--- config.mk ---
export PLATFORM = ihp-sg13g2
export DESIGN_NAME = serial_sub_ctrl
export DESIGN_NICKNAME = d
export VERILOG_FILES = /design/src/rtl/serial_sub_ctrl.sv
export SDC_FILE = /design/constraint.sdc
export NUM_CORES = 1
export LEC_CHECK = 0
export ABC_AREA = 1
export BUFFER_PORTS_ARGS = -buffer_cell sg13g2_buf_2
export CAP_MARGIN = 0
export CORE_MARGIN = 35
export CORE_UTILIZATION = 49
export CTS_CLUSTER_DIAMETER = 120
export DETAILED_ROUTE_END_ITERATION = 7
export PLACE_DENSITY = 0.76
export SLEW_MARGIN = 10
export SYNTH_ARGS = -nofsm -noshare
export SYNTH_HDL_FRONTEND = slang
export SYNTH_SLANG_ARGS = --single-unit
--- constraint.sdc ---
create_clock -name clk -period 1.2 [get_ports clk]
set_input_delay 0.3 -clock clk [delete_from_list [all_inputs] [get_ports clk]]
set_output_delay 0.3 -clock clk [all_outputs]
set_load 0.02 [all_outputs]
--- src/rtl/serial_sub_ctrl.sv ---
// Bit-serial subtractor controller: one full-subtractor stage reused LSB-first over WIDTH cycles.
// Optional registered zero flag on the result when SUB_ZERO_FLAG_EN is defined.
module serial_sub_ctrl #(
    parameter int WIDTH = 8
) (
    input  logic             clk,
    input  logic             rst_n,
    input  logic             start,
    input  logic [WIDTH-1:0] a,
    input  logic [WIDTH-1:0] b,
    input  logic             b_in,
    output logic             busy,
    output logic             done,
    output logic [WIDTH-1:0] diff,
    output logic             borrow
`ifdef SUB_ZERO_FLAG_EN
    ,
    output logic             zero
`endif
);

    localparam int CW = (WIDTH > 1) ? $clog2(WIDTH) : 1;
    localparam logic [CW-1:0] LAST = CW'(WIDTH - 1);

    typedef enum logic [1:0] {IDLE, RUN, DONE} state_t;

    state_t           state;
    logic [WIDTH-1:0] a_sh;
    logic [WIDTH-1:0] b_sh;
    logic [WIDTH-1:0] work;
    logic             bf;
    logic [CW-1:0]    cnt;

    logic             d_bit;
    logic             next_bf;
    logic [WIDTH-1:0] next_work;

    // NOTE: every signal driven here gets a value on every path, so no latch is inferred.
    always_comb begin
        d_bit     = a_sh[0] ^ b_sh[0] ^ bf;
        next_bf   = (~a_sh[0] & b_sh[0]) | (~(a_sh[0] ^ b_sh[0]) & bf);
        next_work = {d_bit, work[WIDTH-1:1]};
    end

    // NOTE: state uses non-blocking assignments so all flops update from pre-edge values.
    always_ff @(posedge clk or negedge rst_n) begin
        if (!rst_n) begin
            state  <= IDLE;
            a_sh   <= '0;
            b_sh   <= '0;
            work   <= '0;
            bf     <= 1'b0;
            cnt    <= '0;
            busy   <= 1'b0;
            done   <= 1'b0;
            diff   <= '0;
            borrow <= 1'b0;
`ifdef SUB_ZERO_FLAG_EN
            zero   <= 1'b0;
`endif
        end else begin
            done <= 1'b0;
            case (state)
                IDLE, DONE: begin
                    if (start) begin
                        a_sh  <= a;
                        b_sh  <= b;
                        bf    <= b_in;
                        cnt   <= '0;
                        busy  <= 1'b1;
                        state <= RUN;
                    end else begin
                        busy  <= 1'b0;
                        state <= IDLE;
                    end
                end
                RUN: begin
                    work <= next_work;
                    a_sh <= {1'b0, a_sh[WIDTH-1:1]};
                    b_sh <= {1'b0, b_sh[WIDTH-1:1]};
                    bf   <= next_bf;
                    cnt  <= cnt + CW'(1);
                    if (cnt == LAST) begin
                        // Result registers move only here, so they hold through IDLE and RUN.
                        diff   <= next_work;
                        borrow <= next_bf;
`ifdef SUB_ZERO_FLAG_EN
                        zero   <= (next_work == '0);
`endif
                        done   <= 1'b1;
                        busy   <= 1'b0;
                        state  <= DONE;
                    end
                end
                default: begin
                    busy  <= 1'b0;
                    state <= IDLE;
                end
            endcase
        end
    end

endmodule

# ---- Word-level counts from Yosys, hierarchy flattened
# Index checks and enable logic that the tools add are counted.
dict set report op_classes {
  n_mux 16
  n_reduce_logical 5
  bitwise 7
  eq_ne 5
  add_sub_neg 1
}
# op count
set ops {}
lappend ops {{8-bit one-hot mux with 2 select lines} 2}
lappend ops {{8-bit two-way mux} 2}
lappend ops {{1-bit two-way mux} 6}
lappend ops {{3-bit one-hot mux with 2 select lines} 1}
lappend ops {{2-bit != test (second input constant)} 2}
lappend ops {{1-bit one-hot mux with 2 select lines} 2}
lappend ops {{2-bit one-hot mux with 2 select lines} 1}
lappend ops {{2-bit AND reduction} 2}
lappend ops {{3-bit by 1-bit adder with 3-bit output (second input constant)} 1}
lappend ops {{3-bit equality test (second input constant)} 1}
lappend ops {{3-bit two-way mux} 1}
lappend ops {{1-bit AND} 2}
lappend ops {{2-bit by 1-bit equality test with 1-bit output (second input constant)} 1}
lappend ops {{2-bit equality test (second input constant)} 1}
lappend ops {{2-bit logical NOT} 1}
lappend ops {{2-bit two-way mux} 1}
lappend ops {{1-bit inverter} 2}
lappend ops {{2-bit nonzero test} 1}
lappend ops {{2-bit OR reduction} 1}
lappend ops {{1-bit bitwise XOR} 2}
lappend ops {{1-bit bitwise OR} 1}
dict set report word_totals {
  word_cells 44
  reg_bits 41
  input_bits 20
}

# ---- Longest topological paths before layout
# Gate-level depths: netlist of run 1.
dict set report logic_depth {
  word_depth 5
  ltp_mapped 6
  depth_no_buf 6
}

# ---- Least setup slack after synthesis of run 1
# No wires, ideal clock.
dict set report synth_path {
  kind {flip-flop to flip-flop}
  startpoint {register state[0]}
  endpoint {register diff[0]}
  t_arrival_ps 749
  synth_period_minus_slack_ps 875
  required_time_ps 1074
  path_slack_ps 325
  setup_time_ps 126
  stages_incl_launch_ff 6
  path_cell_list {dfrbpq_1 -> nand2_2 -> nor3_2 -> buf_8 -> nand2_2 -> o21ai_1}
}
dict set report synth_via {
  elab_chain_cells 2
}
# item line
set synth_lines {}
lappend synth_lines {{start, declared} 27} ;# state_t state;
lappend synth_lines {{start signal, assigned} 48} ;# state <= IDLE;
lappend synth_lines {{start signal, assigned} 71} ;# state <= RUN;
lappend synth_lines {{start signal, assigned} 74} ;# state <= IDLE;
lappend synth_lines {{2-bit by 1-bit equality test with 1-bit output} 63} ;# case (state)
lappend synth_lines {{2-bit AND reduction (no source line)} -}
lappend synth_lines {{end signal, assigned} 85} ;# diff <= next_work;
lappend synth_lines {{end, declared} 14} ;# output logic [WIDTH-1:0] diff,
# No other way between the ends.
# A chain may end at the register's enable or synchronous reset.

# ---- Final worst setup path of run 1
dict set report layout_path {
  startpoint {register state[1]}
  endpoint {register a_sh[0]}
}
dict set report layout_via {
  elab_chain_cells 4
}
# item line
set layout_lines {}
lappend layout_lines {{2-bit equality test / 2-bit logical NOT (equally long branches)} 63}
lappend layout_lines {{2-bit OR reduction} 63}
lappend layout_lines {{2-bit != test (no source line) / 2-bit nonzero test (equally long branches)} -}
lappend layout_lines {{2-bit AND reduction (no source line)} -}
lappend layout_lines {{end signal, assigned} 79} ;# a_sh <= {1'b0, a_sh[WIDTH-1:1]};
lappend layout_lines {{end, declared} 28} ;# logic [WIDTH-1:0] a_sh;
# Parallel ways exist; a longest one is shown, timed or not.

==> results of run 1 <==
-- cells in the final DEF (no fill, tap or decap) --
cell type | netlist | final
buf_1 | 2 | 22
buf_4 | 0 | 9
o21ai_1 | 25 | 25
inv_1 | 30 | 31
nor2_2 | 1 | 1
nand2_2 | 4 | 4
nor3_2 | 1 | 1
buf_2 | 5 | 31
dfrbpq_1 | 39 | 39
nor3_1 | 1 | 1
nand2_1 | 41 | 41
a22oi_1 | 1 | 1
nand2b_1 | 15 | 15
nor2_1 | 8 | 8
a21oi_1 | 8 | 8
nand3_1 | 18 | 18
-- layout make-up --
| cell class | count | area (um^2) |
|---|---|---|
| Timing Repair Buffer | 53 | 441 |
| Clock inverter | 1 | 5.44 |
| Multi-Input combinational cell | 123 | 1050 |
| Sequential cell | 39 | 1910 |
| Clock buffer | 9 | 131 |
| Fill cell | 318 | 2400 |
| Inverter | 30 | 163 |
-- synthesized netlist by cell type (all sizes together) --
library cell	number
nand2	45
dfrbpq	39
inv	30
o21ai	25
nand3	18
nand2b	15
nor2	9
a21oi	8
buf	8
nor3	2
a22oi	1
-- final timing paths --
kind                       startpoint       to  slack [ns]
max                          state[1]  a_sh[0]        0.21
min in group asynchronous       rst_n  diff[0]        0.30
min                              b[7]  b_sh[7]        0.25
min reg2reg                   work[1]  diff[0]        0.29
max reg2reg                  state[1]  a_sh[0]        0.21
max in group asynchronous       rst_n  b_sh[0]        0.61
-- registers in the layout, indices dropped and copies added (netlist names) --
register and count:
work 7, bf 1, cnt 3, a_sh 8, b_sh 8, diff 8
state 2, borrow 1, done 1
-- routing by layer --
layer | global-route usage [%] | share of wire (%) | vias up
Metal1 | - | - | 771
Metal2 | 9.64 | 58 | 615
Metal3 | 5.16 | 41 | 21
Metal4 | 0 | 1.5 | 0
Metal5 | 0 | 0 | -
-- power by group through the flow --
| stage | clock [mW] | combinational, mW | sequential, mW |
|---|---|---|---|
| 6_report | 0.554 | 1.52 | 2.78 |
| 5_1_grt | 0.603 | 1.73 | 2.81 |
| 4_1_cts | 0.564 | 1.55 | 2.78 |
| 3_5_place_dp | 0 | 1.54 | 2.80 |
| 3_3_place_gp | 0 | 1.48 | 2.79 |
| 2_1_floorplan | 0 | 0.986 | 2.86 |
-- cell families (layout without fill, tap and decap cells) --
kind of cell / Yosys count / in the layout
simple gates: 89 / 89
flops: 39 / 39
buf+inv: 38 / 93
compound gates: 34 / 34
-- worst register-to-register path, delay by kind of cell, from the launching register on --
| family | cells | stage delay (ns) |
|---|---|---|
| AND/OR/NAND/NOR | 3 | 0.21 |
| AO/OA/AOI/OAI | 1 | 0.05 |
| flip-flops | 1 | 0.21 |
| buffers and inverters | 3 | 0.42 |
-- metrics by stage --
step,util [%],setup WS (ns)
5_1_grt,60.6,0.116
3_5_place_dp,58.4,0.180
6_report,60.6,0.205
4_1_cts,60.6,0.193
3_3_place_gp,58.4,0.230
2_1_floorplan,-,0.325
==> out/results.ini, run 1 <==
[worst_setup_path]
critPathSlowestCell = dfrbpq_1
slowest_delay_ns = 0.21
crit_path_end_kind = register
crit_chain = inv_1 -> nand2_2 -> buf_1 -> buf_1 -> nand2b_1 -> nand3_1 -> o21ai_1
arrival_ns = 1.10
start_kind = register
cp.depth = 7
cp_common_cell = buf_1
crit_buf_inv = 3
worstRegToRegCells = 7
crit_type = reg2reg
cp_max_fo = 8
crit_family = buffers and inverters
cp.required_ns = 1.31

[placement]
place_inst = 245
dpl-instance-area_um2 = 3560
hpwl_um = 4520
portBuffers = 30
gp_congestion = 0.473

[timing]
hold_ws_ns = 0.253
rsz0062_at_grt = no
maxSlewHeadroom_pct = 91.4
slew_viol_final = 0
finalSetupViolCount = 0
hold_viol_final = 0
max_freq_mhz = 1010
drv_fanout = 0
fin_crit_sh_pct = 82.9
final.min_clock_period_ns = 0.995
tns_ns = 0
finalClockSkew_ns = 0.00494
tightestPinTransition_ns = 0.215

[die]
initial_core_util_pct = 52.5
tap_cells = 0
pin_count = 31
fp-row-count = 20
die_w_um = 151
die-area_um2 = 22800
core_um2 = 6100
die_y_um = 151

[clock_tree]
cts_root_buf = buf_4
cts_tree = built
htreeDepth = 3
cts.clk_slew.worst_paths_ns = 0.04
clkLatencyLatePin_ns = 0.22
post-cts-setup-buffer-count = 0
clkSinkCount = 39
ctsHoldBuffers = 0
cts_resized = 0
clock_path_buffers = 2
cts_buffers = 9

[detailed_routing]
routed_wirelength_um = 5750
ant_nets = 0
route.detailed.drc = 0
via_per_inst = 5.52
wl_metal4_um = 89
drt-initial-drc-count = 92
vias = 1407
drt_first_pass_iters = 4
metal2Wirelength_um = 3310
wl_metal3_um = 2350
routedWlPerCell_um = 22.5

[finish]
nets = 276
final_cell_area_um2 = 3700
final_layout_size_suffix_gt1_share_pct = 18.0
instances_no_fill = 255
antenna_cells = 0
syn_to_final_growth_pct = 15.4

[power_and_ir_drop]
p_comb_share_pct = 31.4
p_clk_share_pct = 11.4
swShare_pct = 28.9
seq_power_share_pct = 57.2
p_leak_nw = 171
ir_drop_mv = 7.72
p_switching_mw = 1.40
p_int_mw = 3.45
cellPowerDensity_nw_per_um2 = 1310
finalPower_mw = 4.86

[yosys]
yosys.area_share.simple_pct = 22.9
synthTopCellsByArea = dfrbpq_1, nand2_1, o21ai_1
synth.distinct_cells = 16
synth_compound_area_share_pct = 9.69
synth_mux_area_share_pct = 0
yosysWarningCount = 1
syn_area_per_cell_um2 = 16.0
synth_comb_area_leader = simple AND/OR/NAND/NOR gates
syn_inst = 200
synth_top_area_share_pct = 59.7
ys_seq_elements = 39
mappedNetlistArea_um2 = 3200
ys_seq_area_share_pct = 59.7
synth.largest_area_cell = dfrbpq_1
synth_nets = 220
synth_xor_area_share_pct = 0

[outcome]
status = finished, final reports clean

[grt]
grt_pass1_wl_um = 8800
grt_max_degree = 9
antenna_found_initial = 0
grtUsageTotal_pct = 3.58
first_global_vias = 1447
grt-ovfl-total = 0

[hold_path]
min_path_cells = 3
min_path_type = in2reg

[flow_run]
drv_cap = 0

Note: power is estimated with default switching activity, not from simulation.
==> inputs of run 2 (changes only) <==
ABC_AREA = 0   (was 1)
PLACE_DENSITY = 0.79   (was 0.76)
clock period = 0.9 ns   (was 1.2 ns; I/O delays follow)
==> out/results.ini, run 2 <==
[die]
fp-row-count = 20
core_um2 = 5990
die-area_um2 = 22400
tap_cells = 0
die_y_um = 150
initial_core_util_pct = 51.8
die_w_um = 150
pin_count = 31

[placement]
place_inst = 188
portBuffers = 30
gp_congestion = 0.502
hpwl_um = 4280

[timing]
final.min_clock_period_ns = 0.902
max_freq_mhz = 1110
tns_ns = -0.00329
tightestPinTransition_ns = 0.126
drv_fanout = 0
finalClockSkew_ns = 0.00413
maxSlewHeadroom_pct = 95.0
slew_viol_final = 0
hold_ws_ns = 0.195
hold_viol_final = 0
fin_ws_ns = -0.00177
finalSetupViolCount = 2
rsz0062_at_grt = yes
fin_crit_sh_pct = 100

[yosys]
synth_most_common_cell = dfrbpq_1
mappedNetlistArea_um2 = 3100
ys_seq_area_share_pct = 61.7
syn_area_per_cell_um2 = 22.5
synthTopCellsByArea = dfrbpq_1, mux2_1, o21ai_1
synth.largest_area_cell = dfrbpq_1
synth_top_area_share_pct = 61.7
netlist_top_cells_count = dfrbpq_1, mux2_1, nand2_1, o21ai_1, and2_1
ys.flop_type = dfrbpq_1
syn_inst = 138
ys_seq_elements = 39
synth_nets = 158
synth.distinct_cells = 19
yosysWarningCount = 1

[worst_setup_path]
r2r-start = state[0]
timing.rr.end = b_sh[2]
crit_type = reg2reg
worstRegToRegCells = 5
cp_max_fo = 5
crit_path_end_kind = register
cp.required_ns = 1.01
r2r_slack_ns = -0.002
start_kind = register
arrival_ns = 1.01

[hold_path]
min_to = b_sh[7]
min_path_type = in2reg
hold_start = b[7]
min_path_cells = 3

[clock_tree]
cts_root_buf = buf_4
htreeDepth = 3
cts_tree = built
clock_path_buffers = 2
ctsHoldBuffers = 0
cts_buffers = 9
cts.clk_slew.worst_paths_ns = 0.04
clkSinkCount = 39
clkLatencyLatePin_ns = 0.22

[outcome]
violations = setup timing
status = complete, but fails checks

[grt]
grtUsageTotal_pct = 3.42
grt_pass1_wl_um = 8210
first_global_vias = 1285
grt_max_degree = 9
grt-ovfl-total = 0
antenna_found_initial = 0

[finish]
instances_no_fill = 206
syn_to_final_growth_pct = 25.9
layout_common_cells = dfrbpq_1, buf_2, mux2_1, buf_1
final_layout_size_suffix_gt1_share_pct = 33.0
antenna_cells = 0
nets = 221
final_common_cell = dfrbpq_1
largest_registers = a_sh (8), b_sh (8), diff (8)

[detailed_routing]
ant_nets = 0
vias = 1173
route.detailed.drc = 0
via_per_inst = 5.69
routedWlPerCell_um = 27.0
routed_wirelength_um = 5560
drt_first_pass_iters = 4
drt-initial-drc-count = 50

[power_and_ir_drop]
cellPowerDensity_nw_per_um2 = 1650
p_leak_nw = 157
finalPower_mw = 6.44
ir_drop_mv = 8.25

[flow_run]
drv_cap = 0

## run 2: logic make-up after synthesis
group,Yosys count,share of synthesized area [%]
buf+inv,10,4.51
compound gates,26,7.90
xor+xnor,3,1.41
simple gates,34,9.31
flops,39,61.7
mux,26,15.2
## run 2: what timing repair did
action | CTS | global route
gates cloned | 0 | 0
setup buffers | 1 | 1
setup endpoints to repair | 7 | 29
pin swaps | 0 | 7
gates resized for setup | 1 | 15
## run 2: worst max-delay path, cell delays in order, from the launching register on
cell      delay [ns]
dfrbpq_2        0.20
buf_8           0.08
nor2b_2         0.09
buf_2           0.14
mux2_1          0.17
mux2_1          0.12
## run 2: metrics by stage
stage                     util, %  instance area [um^2]  setup slack (ns)
after floorplan                 -                  3100            0.0160
after global placement       60.1                  3600           -0.0356
after detailed placement     60.1                  3600           -0.0702
after CTS                    63.4                  3800           0.00705
after global routing         65.2                  3900           -0.0396
final                        65.2                  3900          -0.00177
## run 2: power breakdown
part / internal (mW) / total (mW) / switching [mW]
Combinational: 1.13 / 1.97 / 0.839
Clock: 0.444 / 0.835 / 0.391
Sequential: 3.37 / 3.64 / 0.270
Total: 4.94 / 6.44 / 1.50
## run 2: how the worst max path moves through the flow
| stage | startpoint | slack (ns) | cells past startpoint | endpoint |
|---|---|---|---|---|
| 2_1_floorplan | state[0] | 0.02 | 5 | borrow |
| 3_3_place_gp | start | -0.04 | 5 | b_sh[0] |
| 3_5_place_dp | start | -0.07 | 5 | b_sh[2] |
| 4_1_cts | state[0] | 0.007 | 6 | a_sh[6] |
| 5_1_grt | state[0] | -0.04 | 7 | a_sh[4] |
| 6_report | state[0] | -0.002 | 5 | b_sh[2] |
## run 2: final cells by class
class	instances	area [um^2]
Inverter	2	10.9
Clock inverter	1	5.44
Fill cell	297	2080
Clock buffer	15	174
Sequential cell	39	1910
Timing Repair Buffer	60	724
Multi-Input combinational cell	89	1080
## run 2: metal layers
layer   routed length (um)  global-route usage [%]  vias to the layer above
Metal5                   0                       0                        -
Metal4                  13                       0                        0
Metal3                2560                    6.00                        6
Metal2                2980                    7.88                      532
Metal1                   -                       -                      635
==> inputs of run 3 (changes only) <==
CORE_MARGIN = default   (was 35)
PLACE_DENSITY = 0.76   (was 0.79)
clock period = 1.1 ns   (was 0.9 ns; I/O delays follow)
==> out/results.ini, run 3 (synthesized netlist as in run 2, its figures left out) <==
[clock_tree]
htreeDepth = 3
ctsHoldBuffers = 0
cts.clk_slew.worst_paths_ns = 0.04
clkSinkCount = 39
clkLatencyLatePin_ns = 0.22
cts_root_buf = buf_4
clock_path_buffers = 2
cts_tree = built
cts_buffers = 9
post-cts-setup-buffer-count = 0
cts_resized = 0

[placement]
gp_congestion = 0.490
dp_slack_ns = 0.0255
dpl-instance-area_um2 = 3410
hpwl_um = 3800
portBuffers = 30

[die]
die-area_um2 = 13100
pin_count = 31
core_um2 = 5990
fp-row-count = 20
initial_core_util_pct = 51.8
die_w_um = 115
die_y_um = 115
tap_cells = 0

[detailed_routing]
via_per_inst = 5.79
vias = 1101
routedWlPerCell_um = 25.1
routed_wirelength_um = 4770
drt_first_pass_iters = 4
ant_nets = 0
route.detailed.drc = 0
drt-initial-drc-count = 88

[timing]
drv_fanout = 0
maxSlewHeadroom_pct = 91.3
hold_ws_ns = 0.247
fin_crit_sh_pct = 91.7
tightestPinTransition_ns = 0.219
max_freq_mhz = 991
finalSetupViolCount = 0
fin_ws_ns = 0.0912
rsz0062_at_grt = no
final.min_clock_period_ns = 1.01
tns_ns = 0
slew_viol_final = 0
hold_viol_final = 0
finalClockSkew_ns = 0.00247

[worst_setup_path]
crit_type = reg2reg
cp_common_cell = buf_1
worstRegToRegCells = 5
crit_path_end_kind = register
crit_chain = nor2b_2 -> buf_1 -> buf_1 -> nand2_1 -> o21ai_1
arrival_ns = 1.11
cp_max_fo = 8
cp.required_ns = 1.20
start_kind = register
slowest_delay_ns = 0.23
critPathSlowestCell = dfrbpq_1

[grt]
grt_max_degree = 9
grt_pass1_wl_um = 7770
grt-ovfl-total = 0
first_global_vias = 1241
antenna_found_initial = 0
grtUsageTotal_pct = 5.69

[finish]
fill_cells = 322
final_common_cell = dfrbpq_1
nets = 211
final_layout_size_suffix_gt1_share_pct = 22.6
layout.area.seq_um2 = 1910
antenna_cells = 0
multi_input_area_um2 = 1050
syn_to_final_growth_pct = 14.5
final_cell_area_um2 = 3550
largest_registers = a_sh (8), b_sh (8), diff (8)
layout_common_cells = dfrbpq_1, buf_2, mux2_1, buf_1

[hold_path]
min_path_cells = 3
min_path_type = in2reg

[outcome]
status = finished, final reports clean

[power_and_ir_drop]
ir_drop_mv = 8.63
cellPowerDensity_nw_per_um2 = 1380
p_leak_nw = 173

[flow_run]
drv_cap = 0

## run 3: changes by cell type in the layout (fill, tap and decap cells not counted), moves of 2 or more
| cell | change |
|---|---|
| buf_4 | -2 |
| buf_1 | +2 |
| a21oi_2 | -3 |
| buf_2 | -6 |
| a21oi_1 | +3 |
| buf_8 | -9 |
## run 3: layout make-up
cell class | instances | area share (%)
sequential | 39 | 53.9
multi-input combinational | 89 | 29.6
timing repair buffer | 50 | 12.4
clock buffer | 9 | 3.68
inverter | 2 | 0.307
clock inverter | 1 | 0.153
## run 3: worst paths after layout
| kind | slack [ns] | start | endpoint |
|---|---|---|---|
| max | 0.09 | state[0] | a_sh[1] |
| min | 0.25 | a[7] | a_sh[7] |
| max reg2reg | 0.09 | state[0] | a_sh[1] |
| min reg2reg | 0.29 | a_sh[5] | a_sh[4] |
| max in group asynchronous | 0.53 | rst_n | b_sh[4] |
| min in group asynchronous | 0.28 | rst_n | a_sh[5] |
## run 3: worst max-delay path: cells and delay by family, from the launching register on
kind | cells | cell delay, ns
buffers and inverters | 2 | 0.36
and+or+nand+nor | 2 | 0.25
DFF | 1 | 0.23
AOI/OAI and AO/OA | 1 | 0.04
## run 3: stage by stage
step	cells	util, %	total power [mW]
after detailed placement	180	57.0	4.32
final	190	59.2	4.88
after global routing	190	59.2	5.15
after floorplan	138	-	3.95
after CTS	190	59.2	4.93
after global placement	180	57.0	4.25
## run 3: report_power, final
group / internal [mW] / total [mW] / switching (mW)
logic: 0.692 / 1.29 / 0.601
registers: 2.75 / 2.99 / 0.233
clock network: 0.302 / 0.600 / 0.298
total: 3.75 / 4.88 / 1.13
## run 3: metal layers
metal,wire length [um],vias up,GRT usage [%],share of wire [%]
Metal1,-,606,-,-
Metal2,2680,488,15.2,56
Metal3,2070,7,8.36,43
Metal4,26,0,0,0.54
Metal5,0,-,0,0
